--- src/rtl/program_counter_pkg.sv ---
// Shared constants for the fetch-address block: execute phases, opcode masks and branch decode.
// Imported by the program counter, its return stack and the bus interface.
package program_counter_pkg;

  localparam int INST_WIDTH    = 12;
  localparam int EX_STATE_BITS = 2;

  typedef enum logic [EX_STATE_BITS-1:0] {
    EX_Q1 = 2'd0,
    EX_Q2 = 2'd1,
    EX_Q3 = 2'd2,
    EX_Q4 = 2'd3
  } ex_state_t;

  localparam logic [INST_WIDTH-1:0] I_GOTO_MASK = 12'hE00;
  localparam logic [INST_WIDTH-1:0] I_GOTO      = 12'hA00;
  localparam logic [INST_WIDTH-1:0] I_CALL_MASK = 12'hF00;
  localparam logic [INST_WIDTH-1:0] I_CALL      = 12'h900;
  localparam logic [INST_WIDTH-1:0] I_RETLW     = 12'h800;
  localparam logic [INST_WIDTH-1:0] I_NOP_12    = 12'h000;
  localparam logic [7:0]            PCL_ADDR    = 8'h02;

  typedef enum logic [2:0] {
    BR_NONE,
    BR_GOTO,
    BR_CALL,
    BR_RETLW,
    BR_PCL
  } branch_t;

  // Instruction-decoded branches outrank a concurrent PCL write.
  function automatic branch_t decode_branch(logic [INST_WIDTH-1:0] ir, logic pcl_we);
    branch_t br;
    br = BR_NONE;
    if ((ir & I_GOTO_MASK) == I_GOTO)
      br = BR_GOTO;
    else if ((ir & I_CALL_MASK) == I_CALL)
      br = BR_CALL;
    else if ((ir & I_CALL_MASK) == I_RETLW)
      br = BR_RETLW;
    else if (pcl_we)
      br = BR_PCL;
    return br;
  endfunction

endpackage

--- src/rtl/program_counter_if.sv ---
// Bus between the core (master) and the program counter (slave).
// Carries the execute phase, instruction, page bits, PCL write port and PC/stack status.
interface program_counter_if #(parameter int PC_WIDTH = 11);
  import program_counter_pkg::*;

  logic [EX_STATE_BITS-1:0] executeState;
  logic [INST_WIDTH-1:0]    ir;
  logic [1:0]               pa;
  logic                     pcl_we;
  logic [7:0]               pcl_data;
  logic [PC_WIDTH-1:0]      pc;
  logic [7:0]               pcl;
  logic                     goto;
  logic [1:0]               stk_depth;
  logic                     stk_ovf;
  logic                     stk_unf;

  modport master (
    output executeState, ir, pa, pcl_we, pcl_data,
    input  pc, pcl, goto, stk_depth, stk_ovf, stk_unf
  );

  modport slave (
    input  executeState, ir, pa, pcl_we, pcl_data,
    output pc, pcl, goto, stk_depth, stk_ovf, stk_unf
  );

endinterface

--- src/rtl/program_counter_return_stack.sv ---
// Hardware return stack: shift-register LIFO whose bottom level duplicates on pop,
// with a saturating depth counter and sticky overflow/underflow flags.
module return_stack #(
  parameter  int WIDTH   = 11,
  parameter  int DEPTH   = 2,
  localparam int DEPTH_W = $clog2(DEPTH + 1)
) (
  input  logic               clk,
  input  logic               rst,
  input  logic               push,
  input  logic               pop,
  input  logic [WIDTH-1:0]   din,
  output logic [WIDTH-1:0]   top,
  output logic [DEPTH_W-1:0] depth,
  output logic               ovf,
  output logic               unf
);

  logic [WIDTH-1:0]   levels [DEPTH];
  logic [DEPTH_W-1:0] count;

  // A push at full depth drops the deepest entry; a pop leaves the deepest entry in place.
  always_ff @(posedge clk or posedge rst) begin
    if (rst) begin
      for (int i = 0; i < DEPTH; i++)
        levels[i] <= '0;
      count <= '0;
      ovf   <= 1'b0;
      unf   <= 1'b0;
    end else if (push) begin
      levels[0] <= din;
      for (int i = 1; i < DEPTH; i++)
        levels[i] <= levels[i-1];
      if (count == DEPTH_W'(DEPTH))
        ovf <= 1'b1;
      else
        count <= count + DEPTH_W'(1);
    end else if (pop) begin
      for (int i = 0; i < DEPTH - 1; i++)
        levels[i] <= levels[i+1];
      if (count == '0)
        unf <= 1'b1;
      else
        count <= count - DEPTH_W'(1);
    end
  end

  assign top   = levels[0];
  assign depth = count;

endmodule

--- src/rtl/program_counter.sv ---
// Fetch-address owner: selects the next PC once per instruction at EX_Q4 and
// registers the branch-flush strobe consumed by the instruction register.
module program_counter
  import program_counter_pkg::*;
#(
  parameter int PC_WIDTH    = 11,
  parameter int STACK_DEPTH = 2
) (
  input logic               clk,
  input logic               rst,
  program_counter_if.slave  bus
);

  logic [PC_WIDTH-1:0] pc_q;
  logic [PC_WIDTH-1:0] pc_next;
  logic [PC_WIDTH-1:0] stack_top;
  logic                goto_q;
  logic                goto_next;
  logic                ex_q4;
  branch_t             br;
  logic [10:0]         goto_target;
  logic [10:0]         call_target;
  logic [10:0]         pcl_target;
  logic [1:0]          depth;
  logic                ovf;
  logic                unf;

  assign ex_q4 = (bus.executeState == EX_Q4);
  assign br    = decode_branch(bus.ir, bus.pcl_we);

  // Targets are formed at full 11-bit width, then the page bits are truncated to PC_WIDTH.
  assign goto_target = {bus.pa, bus.ir[8:0]};
  assign call_target = {bus.pa, 1'b0, bus.ir[7:0]};
  assign pcl_target  = {bus.pa, 1'b0, bus.pcl_data};

  always_comb begin
    pc_next   = pc_q + PC_WIDTH'(1);
    goto_next = 1'b1;
    case (br)
      BR_GOTO:  pc_next = goto_target[PC_WIDTH-1:0];
      BR_CALL:  pc_next = call_target[PC_WIDTH-1:0];
      BR_RETLW: pc_next = stack_top;
      BR_PCL:   pc_next = pcl_target[PC_WIDTH-1:0];
      default:  goto_next = 1'b0;
    endcase
  end

  always_ff @(posedge clk or posedge rst) begin
    if (rst) begin
      pc_q   <= '1;
      goto_q <= 1'b0;
    end else if (ex_q4) begin
      pc_q   <= pc_next;
      goto_q <= goto_next;
    end
  end

  return_stack #(
    .WIDTH (PC_WIDTH),
    .DEPTH (STACK_DEPTH)
  ) u_stack (
    .clk   (clk),
    .rst   (rst),
    .push  (ex_q4 && (br == BR_CALL)),
    .pop   (ex_q4 && (br == BR_RETLW)),
    .din   (pc_q),
    .top   (stack_top),
    .depth (depth),
    .ovf   (ovf),
    .unf   (unf)
  );

  assign bus.pc        = pc_q;
  assign bus.pcl       = pc_q[7:0];
  assign bus.goto      = goto_q;
  assign bus.stk_depth = depth;
  assign bus.stk_ovf   = ovf;
  assign bus.stk_unf   = unf;

endmodule
--- src/flat_wrapper.sv ---
// flat-port wrapper written by rule: the top's interface ports become plain ports
module program_counter_flat import program_counter_pkg::*;
#(
  parameter int PC_WIDTH    = 11,
  parameter int STACK_DEPTH = 2
)
  (clk, rst, bus_executeState, bus_ir, bus_pa, bus_pcl_we, bus_pcl_data, bus_pc, bus_pcl, bus_goto, bus_stk_depth, bus_stk_ovf, bus_stk_unf);
  program_counter_if #(.PC_WIDTH(PC_WIDTH)) bus_i ();
  input logic clk;
  input logic rst;
  input wire logic [$bits(bus_i.executeState)-1:0] bus_executeState;
  input wire logic [$bits(bus_i.ir)-1:0] bus_ir;
  input wire logic [$bits(bus_i.pa)-1:0] bus_pa;
  input wire logic [$bits(bus_i.pcl_we)-1:0] bus_pcl_we;
  input wire logic [$bits(bus_i.pcl_data)-1:0] bus_pcl_data;
  output wire logic [$bits(bus_i.pc)-1:0] bus_pc;
  output wire logic [$bits(bus_i.pcl)-1:0] bus_pcl;
  output wire logic [$bits(bus_i.goto)-1:0] bus_goto;
  output wire logic [$bits(bus_i.stk_depth)-1:0] bus_stk_depth;
  output wire logic [$bits(bus_i.stk_ovf)-1:0] bus_stk_ovf;
  output wire logic [$bits(bus_i.stk_unf)-1:0] bus_stk_unf;
  assign bus_i.executeState = bus_executeState;
  assign bus_i.ir = bus_ir;
  assign bus_i.pa = bus_pa;
  assign bus_i.pcl_we = bus_pcl_we;
  assign bus_i.pcl_data = bus_pcl_data;
  assign bus_pc = bus_i.pc;
  assign bus_pcl = bus_i.pcl;
  assign bus_goto = bus_i.goto;
  assign bus_stk_depth = bus_i.stk_depth;
  assign bus_stk_ovf = bus_i.stk_ovf;
  assign bus_stk_unf = bus_i.stk_unf;
  program_counter #(.PC_WIDTH(PC_WIDTH), .STACK_DEPTH(STACK_DEPTH)) u_core (.clk(clk), .rst(rst), .bus(bus_i));
endmodule
--- config.mk ---
export PLATFORM = ihp-sg13g2
export DESIGN_NAME = program_counter_flat
export DESIGN_NICKNAME = d
export VERILOG_FILES = /design/src/rtl/program_counter_pkg.sv /design/src/rtl/program_counter_if.sv /design/src/rtl/program_counter_return_stack.sv /design/src/rtl/program_counter.sv /design/src/flat_wrapper.sv
export SDC_FILE = /design/constraint.sdc
export NUM_CORES = 1
export LEC_CHECK = 0
export ABC_AREA = 0
export BUFFER_PORTS_ARGS = -buffer_cell sg13g2_buf_2
export CAP_MARGIN = 20
export CORE_MARGIN = 35
export CORE_UTILIZATION = 45
export DETAILED_ROUTE_END_ITERATION = 10
export GPL_TIMING_DRIVEN = 0
export PLACE_DENSITY = 0.79
export SLEW_MARGIN = 25
export SYNTH_ARGS = -nofsm -noshare
export SYNTH_HDL_FRONTEND = slang
export SYNTH_SLANG_ARGS = --single-unit
--- constraint.sdc ---
create_clock -name clk -period 1.1 [get_ports clk]
set_input_delay 0.055 -clock clk [delete_from_list [all_inputs] [get_ports clk]]
set_output_delay 0.055 -clock clk [all_outputs]
set_load 0.02 [all_outputs]
==> results of run 1 <==
==> cell usage after synthesis, drive strengths merged <==
library cell,number,area [µm²]
nor2,13,94.3
or2,2,18.1
or4,2,29.0
nand2,16,120
xnor2,1,14.5
nand3,14,127
a21oi,7,63.5
mux2,41,758
nor3,5,52.6
a221oi,1,14.5
o21ai,14,127
nand2b,4,41.7
nor2b,2,21.8
a22oi,12,130
buf,18,196
and2,1,9.07
nor4,3,54.4
nand4,1,10.9
nand3b,1,12.7
a21o,5,63.5
dfrbpq,38,1860
inv,14,78.0
==> layer usage <==
layer | up-vias | track usage | share of wire
Metal5 | - | 0 | 0
Metal4 | 0 | 0.00134 | 0.031
Metal3 | 42 | 0.0733 | 0.45
Metal2 | 839 | 0.118 | 0.52
Metal1 | 940 | - | -
==> sequential cells by signal, summed over array words and instances, names as in the netlist <==
name	cells
u_core.u_stack.top	11
u_core.u_stack.depth	2
u_core.u_stack.ovf	1
u_core.u_stack.levels	11
u_core.bus.goto	1
u_core.bus.pc	11
u_core.u_stack.unf	1
==> kinds of logic after synthesis <==
family,share of synthesized area
AOI/OAI and AO/OA,0.102
xor gates and xnor gates,0.00372
DFF,0.477
and+or+nand+nor,0.152
muxes,0.195
buffers and inverters,0.0703
==> what timing repair did <==
item | 4_1_cts | 5_1_grt
setup buffers | 0 | 2
pin swaps | 0 | 3
hold buffers | 0 | 0
gates resized for setup | 1 | 4
endpoints found under the setup margin | 1 | 2
==> metrics by stage <==
stage	setup TNS [ps]	instances
floorplan	0	215
global placement	-4970	264
detailed placement	-3960	280
CTS	0	291
global route	0	293
finish	0	293
==> power groups by stage <==
stage / registers, µW / clock network [µW] / logic [µW]
after global routing: 2340 / 695 / 809
final: 2320 / 620 / 735
after global placement: 2330 / 0 / 715
after detailed placement: 2340 / 0 / 746
after CTS: 2310 / 638 / 752
after floorplan: 2330 / 0 / 439
==> worst max-delay path, cell delays in order, from the launching register on <==
cell,delay (ps)
dfrbpq_1,210
nor4_2,190
nand3_1,180
buf_1,110
nor3_1,80
or2_1,90
a22oi_1,60
==> worst max-delay path by stage <==
| stage | startpoint | endpoint | slack, ps | cells after the start |
|---|---|---|---|---|
| after floorplan | rst | u_core.bus.goto | 180 | 1 |
| after global placement | rst | u_core.u_stack.levels[8] | -140 | 2 |
| after detailed placement | bus_ir[8] | u_core.bus.pc[9] | -300 | 9 |
| after CTS | u_core.bus.pc[0] | u_core.bus.pc[10] | 40 | 5 |
| after global routing | u_core.bus.pc[3] | u_core.bus.pc[10] | 3 | 5 |
| final | u_core.bus.pc[3] | u_core.bus.pc[8] | 60 | 6 |
==> layout make-up <==
type / instances / area (µm²)
inverter: 14 / 78.0
buffer: 18 / 196
clock buffer: 9 / 131
fill: 440 / 3430
clock inverter: 2 / 10.9
timing repair buffer: 67 / 579
multi-input combinational: 145 / 1770
sequential: 38 / 1870
==> cells in the final DEF (no fill, tap or decap), types with 3 or more instances in the layout <==
cell type	n
a21o_1	5
a21oi_1	7
a22oi_1	12
buf_1	29
buf_2	53
buf_4	10
dfrbpq_1	36
inv_1	15
mux2_1	33
mux2_2	8
nand2_1	15
nand2b_1	3
nand3_1	14
nor2_1	12
nor3_1	4
o21ai_1	14
==> qor.csv, run 1 <==
stage,metric,value,unit
grt,number of global-route vias before repair,1863,
worst_setup_path,FF-to-FF path depth,6,
power_and_ir_drop,Comb pwr share,0.200,
worst_setup_path,crit path launch type,flip-flop,
sta,Final setup viols,0,
sta,final hold vios,0,
detailed_routing,wire length per cell,31.1,µm
grt,largest net degree at the start of global routing,9,
grt,GRT Util Overall,0.0469,
sta,Max Slew Vio Count,0,
detailed_routing,Starting DRT DRC Count,102,
placement,pre-CTS WS,-295,ps
placement,# port buffers,49,
grt,antenna violations before repair,0,
sta,Tmin final,1040,ps
synthesis,Post-Synthesis Cell Area,0.00390,mm²
grt,first-pass GRT wire length,13.3,mm
worst_setup_path,endpoint of the worst register-to-register path,u_core.bus.pc[8],
sta,max-fanout violation count,0,
floorplan,site row count,23,
detailed_routing,WL Metal4,281,µm
synthesis,number of synthesized register bits,38,
worst_setup_path,WP data required,1210,ps
power_and_ir_drop,Tot Pwr,3680,µW
final_layout,Post-Layout Inst Area,0.00463,mm²
placement,HPWL Detailed,7.27,mm
detailed_routing,residual DRC count,0,
power_and_ir_drop,Sw Share,0.228,
worst_setup_path,CP arrival,1150,ps
grt,grt ovf,0,
worst_setup_path,Worst R2R Start,u_core.bus.pc[3],
job,Max Cap Viol,0,
worst_setup_path,crit-path max FO,4,
detailed_routing,final wirelength,9.10,mm
final_layout,Layout area overhead,18.7,%
detailed_routing,Final ANT Viol Nets,0,
hold_path,WHS Endpoint,u_core.bus.pc[10],
clocking,total CTS buffers,9,
hold_path,start point of the worst hold path,bus_pa[1],
placement,RePlAce Congestion,0.511,
power_and_ir_drop,Sequential Power Share,0.632,
final_layout,Antenna Cells,0,
worst_setup_path,crit path capture type,flip-flop,
synthesis,Synth cell types,33,
floorplan,Initial Util,0.484,
detailed_routing,drt via density,6.22,
power_and_ir_drop,Power Density,794,mW/mm²
power_and_ir_drop,Clock power frac,0.169,
detailed_routing,Vias,1821,
worst_setup_path,Worst R2R Setup Slack,60,ps
final_layout,fin nets,320,
synthesis,net count after synthesis,242,
synthesis,synth warn,1,
clocking,"Clk Latency, worst-skew pair",230,ps
final_layout,share of layout cells above drive strength 1,0.283,
clocking,Clock transition at path regs,40,ps
floorplan,die area,0.0266,mm²
outcome,status,"finished, final reports clean",
power_and_ir_drop,P_sw,838,µW
sta,fmax,959,MHz
sta,Worst Skew,4.38,ps
power_and_ir_drop,Leak,0.240,µW
clocking,H-Tree Level Count,3,
detailed_routing,Metal2 wire length,4.75,mm
floorplan,Die W,163,µm
placement,Post-DP Area,0.00446,mm²
power_and_ir_drop,Int Pwr,2840,µW
sta,fin crit share,0.948,
clocking,CTS sink cnt,38,
clocking,root buf cell,buf_4,
floorplan,Tap Cells,0,
hold_path,hold path cells,4,
sta,RSZ-0062 raised after global routing,false,
sta,Slew HR,0.866,
final_layout,Finished Core Util,0.574,
synthesis,"Seq/Total Area, Yosys",0.477,
synthesis,Mean Syn Cell Area,18.1,µm²
sta,Hold Slack,73.0,ps
worst_setup_path,Crit Path Class,reg2reg,
detailed_routing,1st-pass router iterations,4,
power_and_ir_drop,VDD IR max,0.0136,V
floorplan,Core Box Area,0.00805,mm²
hold_path,Hold Path Class,in2reg,
floorplan,I/O pin count,51,
sta,Worst Tran Pin Value,336,ps
clocking,Clock Tree Buf Depth,2,
sta,Setup WS post-layout,56.9,ps
synthesis,Post-Syn Instances,215,
detailed_routing,Metal3 routed WL,4.07,mm
floorplan,die height,163,µm
clocking,CTS tree,done,
Note: power is estimated with default switching activity, not from simulation.
==> inputs of run 2 (changes only) <==
--- a/config.mk
+++ b/config.mk
@@ -8,12 +8,14 @@
 export ABC_AREA = 0
 export BUFFER_PORTS_ARGS = -buffer_cell sg13g2_buf_2
 export CAP_MARGIN = 20
+export CORE_ASPECT_RATIO = 1.2
 export CORE_MARGIN = 35
 export CORE_UTILIZATION = 45
 export DETAILED_ROUTE_END_ITERATION = 10
 export GPL_TIMING_DRIVEN = 0
 export PLACE_DENSITY = 0.79
-export SLEW_MARGIN = 25
+export REMOVE_ABC_BUFFERS = 1
+export SLEW_MARGIN = 20
 export SYNTH_ARGS = -nofsm -noshare
 export SYNTH_HDL_FRONTEND = slang
 export SYNTH_SLANG_ARGS = --single-unit
==> qor.csv, run 2 (synthesized netlist as in run 1, its figures left out) <==
stage,metric,value,unit
placement,HPWL Detailed,7.21,mm
placement,RePlAce Congestion,0.511,
sta,Slew HR,0.867,
grt,largest net degree at the start of global routing,9,
placement,# placed instances,269,
clocking,# hold bufs at CTS,0,
power_and_ir_drop,VDD IR max,0.00487,V
sta,Max Slew Vio Count,0,
grt,first-pass GRT wire length,13.2,mm
floorplan,die area,0.0267,mm²
grt,GRT Metal4 Usage,0.000506,
placement,# port buffers,50,
worst_setup_path,Critical Path Slowest Stage Cell,nand3_1,
worst_setup_path,crit-path cells,nor4_2 > nand3_1 > o21ai_1 > nand2_1 > a22oi_1,
final_layout,Layout area overhead,15.4,%
worst_setup_path,Setup crit end,u_core.bus.pc[10],
worst_setup_path,crit path capture type,flip-flop,
sta,max-fanout violation count,0,
floorplan,die height,172,µm
worst_setup_path,WP data required,1190,ps
sta,RSZ-0062 raised after global routing,true,
power_and_ir_drop,Sw Share,0.229,
clocking,total CTS buffers,9,
clocking,root buf cell,buf_4,
detailed_routing,residual DRC count,0,
outcome,status,"finished, final reports clean",
sta,Worst Skew,3.71,ps
clocking,CTS tree,done,
sta,fmax,929,MHz
final_layout,most frequent cells in the layout,"buf_2 (51), dfrbpq_1 (36), mux2_1 (33), buf_1 (18), nand2_1 (15)",
floorplan,Die W,155,µm
grt,grt ovf,0,
power_and_ir_drop,Comb pwr share,0.196,
power_and_ir_drop,Int Pwr,2810,µW
worst_setup_path,Worst R2R Setup Slack,20,ps
power_and_ir_drop,Clock power frac,0.169,
detailed_routing,Final ANT Viol Nets,0,
worst_setup_path,endpoint of the worst register-to-register path,u_core.bus.pc[10],
worst_setup_path,CP arrival,1170,ps
grt,antenna violations before repair,0,
clocking,Clock transition at path regs,40,ps
final_layout,fin nets,307,
hold_path,Hold Path Class,in2reg,
grt,global routing usage on Metal3,0.0764,
worst_setup_path,crit-path max FO,4,
worst_setup_path,crit path launch type,flip-flop,
sta,final hold vios,0,
grt,GRT Util Overall,0.0465,
detailed_routing,final wirelength,9.13,mm
clocking,"Clk Latency, worst-skew pair",230,ps
job,Max Cap Viol,0,
floorplan,I/O pin count,51,
final_layout,fin cells,280,
power_and_ir_drop,Power Density,811,mW/mm²
power_and_ir_drop,Sequential Power Share,0.635,
worst_setup_path,FF-to-FF path depth,5,
detailed_routing,Vias,1789,
detailed_routing,Starting DRT DRC Count,100,
worst_setup_path,Max stage delay on crit path,210,ps
grt,Metal2 Resource Use GR,0.113,
power_and_ir_drop,Leak,0.260,µW
final_layout,"commonest non-fill, non-tap cell in the layout",buf_2,
floorplan,Initial Util,0.470,
worst_setup_path,CP startpoint,u_core.bus.pc[4],
detailed_routing,drt via density,6.39,
grt,number of global-route vias before repair,1816,
sta,fin crit share,0.978,
clocking,CTS sink cnt,38,
floorplan,site row count,26,
worst_setup_path,Crit Path Class,reg2reg,
final_layout,share of layout cells above drive strength 1,0.293,
clocking,H-Tree Level Count,3,
sta,Worst Tran Pin Value,332,ps
clocking,Clock Tree Buf Depth,2,
floorplan,Tap Cells,0,
sta,Final setup viols,0,
floorplan,Core Box Area,0.00830,mm²
final_layout,Antenna Cells,0,
detailed_routing,1st-pass router iterations,4,
sta,Tmin final,1080,ps
grt,grt peak-use layer,Metal2,
worst_setup_path,Worst R2R Start,u_core.bus.pc[4],
detailed_routing,wire length per cell,32.6,µm
sta,Hold Slack,90.8,ps
power_and_ir_drop,P_sw,835,µW
-- run 2: cell count changes in the layout (fill, tap and decap cells not counted) --
cell / previous run / this run
buf_2: 53 / 51
buf_1: 29 / 18
inv_2: 1 / 2
buf_16: 1 / 0
buf_4: 10 / 11
inv_1: 15 / 14
-- run 2: power by group through the flow --
stage / registers, µW / clock network, µW / logic, µW
floorplan: 2330 / 0 / 400
detailed placement: 2340 / 0 / 712
global route: 2340 / 683 / 780
CTS: 2320 / 630 / 720
global placement: 2330 / 0 / 681
finish: 2320 / 616 / 715
-- run 2: repair_timing --
| action | CTS | global route |
|---|---|---|
| setup buffers | 0 | 1 |
| endpoints found under the hold margin | 0 | 0 |
| pin swaps | 0 | 4 |
| endpoints found under the setup margin | 13 | 17 |
| resized for setup | 7 | 5 |
-- run 2: per-stage QoR --
stage	util	instance area [µm²]	setup slack, ps	power [µW]	TNS, ps
floorplan	-	3700	-97.4	2730	-743
global placement	0.501	4160	-628	3010	-17370
detailed placement	0.520	4320	-504	3050	-7430
CTS	0.540	4480	6.23	3670	0
global route	0.542	4500	-4.90	3800	-4.90
finish	0.542	4500	23.9	3650	0
-- run 2: per-layer routing --
layer	routed length, µm	share of wire
Metal2	4710	0.52
Metal3	4150	0.45
Metal4	261	0.029
Metal5	0	0
-- run 2: worst max-delay path, delay by kind of cell (launching register included) --
| kind | cells | cell delay (ps) |
|---|---|---|
| AND/OR/NAND/NOR | 3 | 490 |
| AO/OA/AOI/OAI | 2 | 240 |
| flip-flops | 1 | 200 |
-- run 2: final cells by class --
| class | count | area [µm²] |
|---|---|---|
| clock inverters | 2 | 10.9 |
| inverters | 14 | 79.8 |
| fillers | 475 | 3800 |
| clock buffers | 9 | 131 |
| multi-input cells | 145 | 1770 |
| repair buffers | 72 | 646 |
| flip-flops and latches | 38 | 1870 |
-- run 2: worst min-delay path by stage --
stage                            start                  to  slack (ps)  cells past startpoint
detailed placement  u_core.u_stack.ovf  u_core.u_stack.ovf         280                      1
CTS                          bus_pa[0]    u_core.bus.pc[9]          70                      4
global route                 bus_pa[0]    u_core.bus.pc[9]          70                      4
finish                 bus_pcl_data[7]    u_core.bus.pc[7]          90                      4
floorplan                    bus_pa[1]   u_core.bus.pc[10]         220                      3
global placement    u_core.u_stack.ovf  u_core.u_stack.ovf         270                      1
==> inputs of run 3 (changes only) <==
--- a/config.mk
+++ b/config.mk
@@ -10,10 +10,10 @@
 export CAP_MARGIN = 20
 export CORE_ASPECT_RATIO = 1.2
 export CORE_MARGIN = 35
-export CORE_UTILIZATION = 45
+export CORE_UTILIZATION = 40
 export DETAILED_ROUTE_END_ITERATION = 10
 export GPL_TIMING_DRIVEN = 0
-export PLACE_DENSITY = 0.79
+export PLACE_DENSITY = 0.72
 export REMOVE_ABC_BUFFERS = 1
 export SLEW_MARGIN = 20
 export SYNTH_ARGS = -nofsm -noshare
==> qor.csv, run 3 (synthesized netlist as in run 1, its figures left out) <==
stage,metric,value,unit
outcome,status,"finished, final reports clean",
grt,largest net degree at the start of global routing,9,
final_layout,"commonest non-fill, non-tap cell in the layout",buf_2,
power_and_ir_drop,Leak,0.315,µW
clocking,root buf cell,buf_4,
final_layout,Layout area overhead,15.4,%
power_and_ir_drop,Power Density,808,mW/mm²
clocking,total CTS buffers,9,
worst_setup_path,Crit path max-delay family,simple AND/OR/NAND/NOR gates,
placement,# port buffers,50,
sta,Worst Skew,5.78,ps
floorplan,I/O pin count,51,
power_and_ir_drop,VDD IR max,0.0127,V
sta,fin crit share,0.982,
worst_setup_path,Crit Path Class,reg2reg,
sta,Slew HR,0.870,
worst_setup_path,WP data required,1210,ps
detailed_routing,drt via density,6.22,
worst_setup_path,CP arrival,1190,ps
floorplan,Initial Util,0.426,
placement,HPWL Detailed,7.12,mm
sta,Tmin final,1080,ps
detailed_routing,Final ANT Viol Nets,0,
sta,Final setup viols,0,
clocking,CTS tree,done,
detailed_routing,final wirelength,8.99,mm
job,Max Cap Viol,0,
detailed_routing,1st-pass router iterations,4,
floorplan,Die W,160,µm
detailed_routing,Starting DRT DRC Count,145,
power_and_ir_drop,Tot Pwr,3630,µW
grt,first-pass GRT wire length,13.2,mm
clocking,Clock Tree Buf Depth,2,
worst_setup_path,Worst Path Buf+Inv,1,
floorplan,Core Box Area,0.00916,mm²
grt,number of global-route vias before repair,1821,
final_layout,most frequent cells in the layout,"buf_2 (53), dfrbpq_1 (37), mux2_1 (33), buf_1 (21)",
final_layout,share of layout cells above drive strength 1,0.283,
final_layout,Antenna Cells,0,
clocking,H-Tree Level Count,3,
grt,grt ovf,0,
grt,GRT Util Overall,0.0433,
hold_path,Hold Path Class,in2reg,
floorplan,site row count,27,
sta,setup_tns,0,ps
floorplan,Tap Cells,0,
detailed_routing,Vias,1761,
worst_setup_path,Critical Path Slowest Stage Cell,nor4_2,
clocking,Clock transition at path regs,40,ps
floorplan,die area,0.0285,mm²
worst_setup_path,crit path capture type,flip-flop,
final_layout,fin nets,310,
clocking,CTS sink cnt,38,
sta,Max Slew Vio Count,0,
floorplan,die height,178,µm
sta,max-fanout violation count,0,
sta,Worst Tran Pin Value,325,ps
sta,final hold vios,0,
worst_setup_path,crit-path cells,nor4_2 > nand3_1 > buf_1 > nand2b_1 > a21oi_1 > o21ai_1,
detailed_routing,residual DRC count,0,
worst_setup_path,crit path launch type,flip-flop,
clocking,"Clk Latency, worst-skew pair",230,ps
sta,fmax,926,MHz
grt,antenna violations before repair,0,
worst_setup_path,crit-path max FO,4,
detailed_routing,wire length per cell,31.8,µm
worst_setup_path,Max stage delay on crit path,220,ps
placement,RePlAce Congestion,0.544,
-- run 3: cell count changes in the layout (fill, tap and decap cells not counted) --
cell      before  now
inv_2          2    1
buf_4         11   10
buf_2         51   53
dfrbpq_1      36   37
buf_8          1    0
buf_1         18   21
dfrbpq_2       2    1
inv_1         14   15
-- run 3: timing repair --
action	4_1_cts	5_1_grt
resized for setup	4	3
setup buffers	0	3
pin swaps	0	3
endpoints found under the setup margin	12	5
hold buffers	0	0
cloned	0	0
-- run 3: final timing paths --
check | endpoint | slack [ps] | startpoint | cells after the start
min | u_core.bus.pc[10] | 70 | bus_pa[1] | 4
min in group asynchronous | u_core.u_stack.top[4] | 220 | rst | 3
max in group asynchronous | u_core.u_stack.levels[2] | 570 | rst | 4
max reg2reg | u_core.bus.pc[9] | 20 | u_core.bus.pc[5] | 6
max | u_core.bus.pc[9] | 20 | u_core.bus.pc[5] | 6
min reg2reg | u_core.u_stack.ovf | 290 | u_core.u_stack.ovf | 1
-- run 3: cell type report --
type / instances / area [µm²]
inverter: 14 / 78.0
clock buffer: 9 / 131
timing repair buffer: 75 / 648
fill: 536 / 4660
sequential: 38 / 1860
clock inverter: 2 / 10.9
multi-input combinational: 145 / 1770
-- run 3: metal layers --
metal | track usage | routed length [µm] | vias to the layer above
Metal4 | 0 | 247 | 0
Metal2 | 0.104 | 4410 | 805
Metal3 | 0.0722 | 4340 | 38
Metal1 | - | - | 918
Metal5 | 0 | 0 | -
-- run 3: power breakdown --
group	internal, µW	switching, µW	total, µW
Combinational	325	376	701
Sequential	2180	135	2320
Clock	305	313	618
Total	2810	824	3630
-- run 3: metrics by stage --
stage               worst slack (ps)  instances  instance area [µm²]  hold WS, ps  utilization
CTS                             32.4        280                 4470         61.9        0.488
finish                          20.3        283                 4500         67.0        0.491
floorplan                      -97.4        197                 3700          222            -
global route                   -35.8        283                 4500         58.6        0.491
detailed placement              -416        269                 4320          279        0.471
global placement                -598        247                 4160          272        0.454
-- run 3: worst register-to-register path: cells and delay by family (launching register included) --
family          cells  stage delay [ps]
flops               1              200
compound gates      2              140
buf+inv             1              110
simple gates        3              510
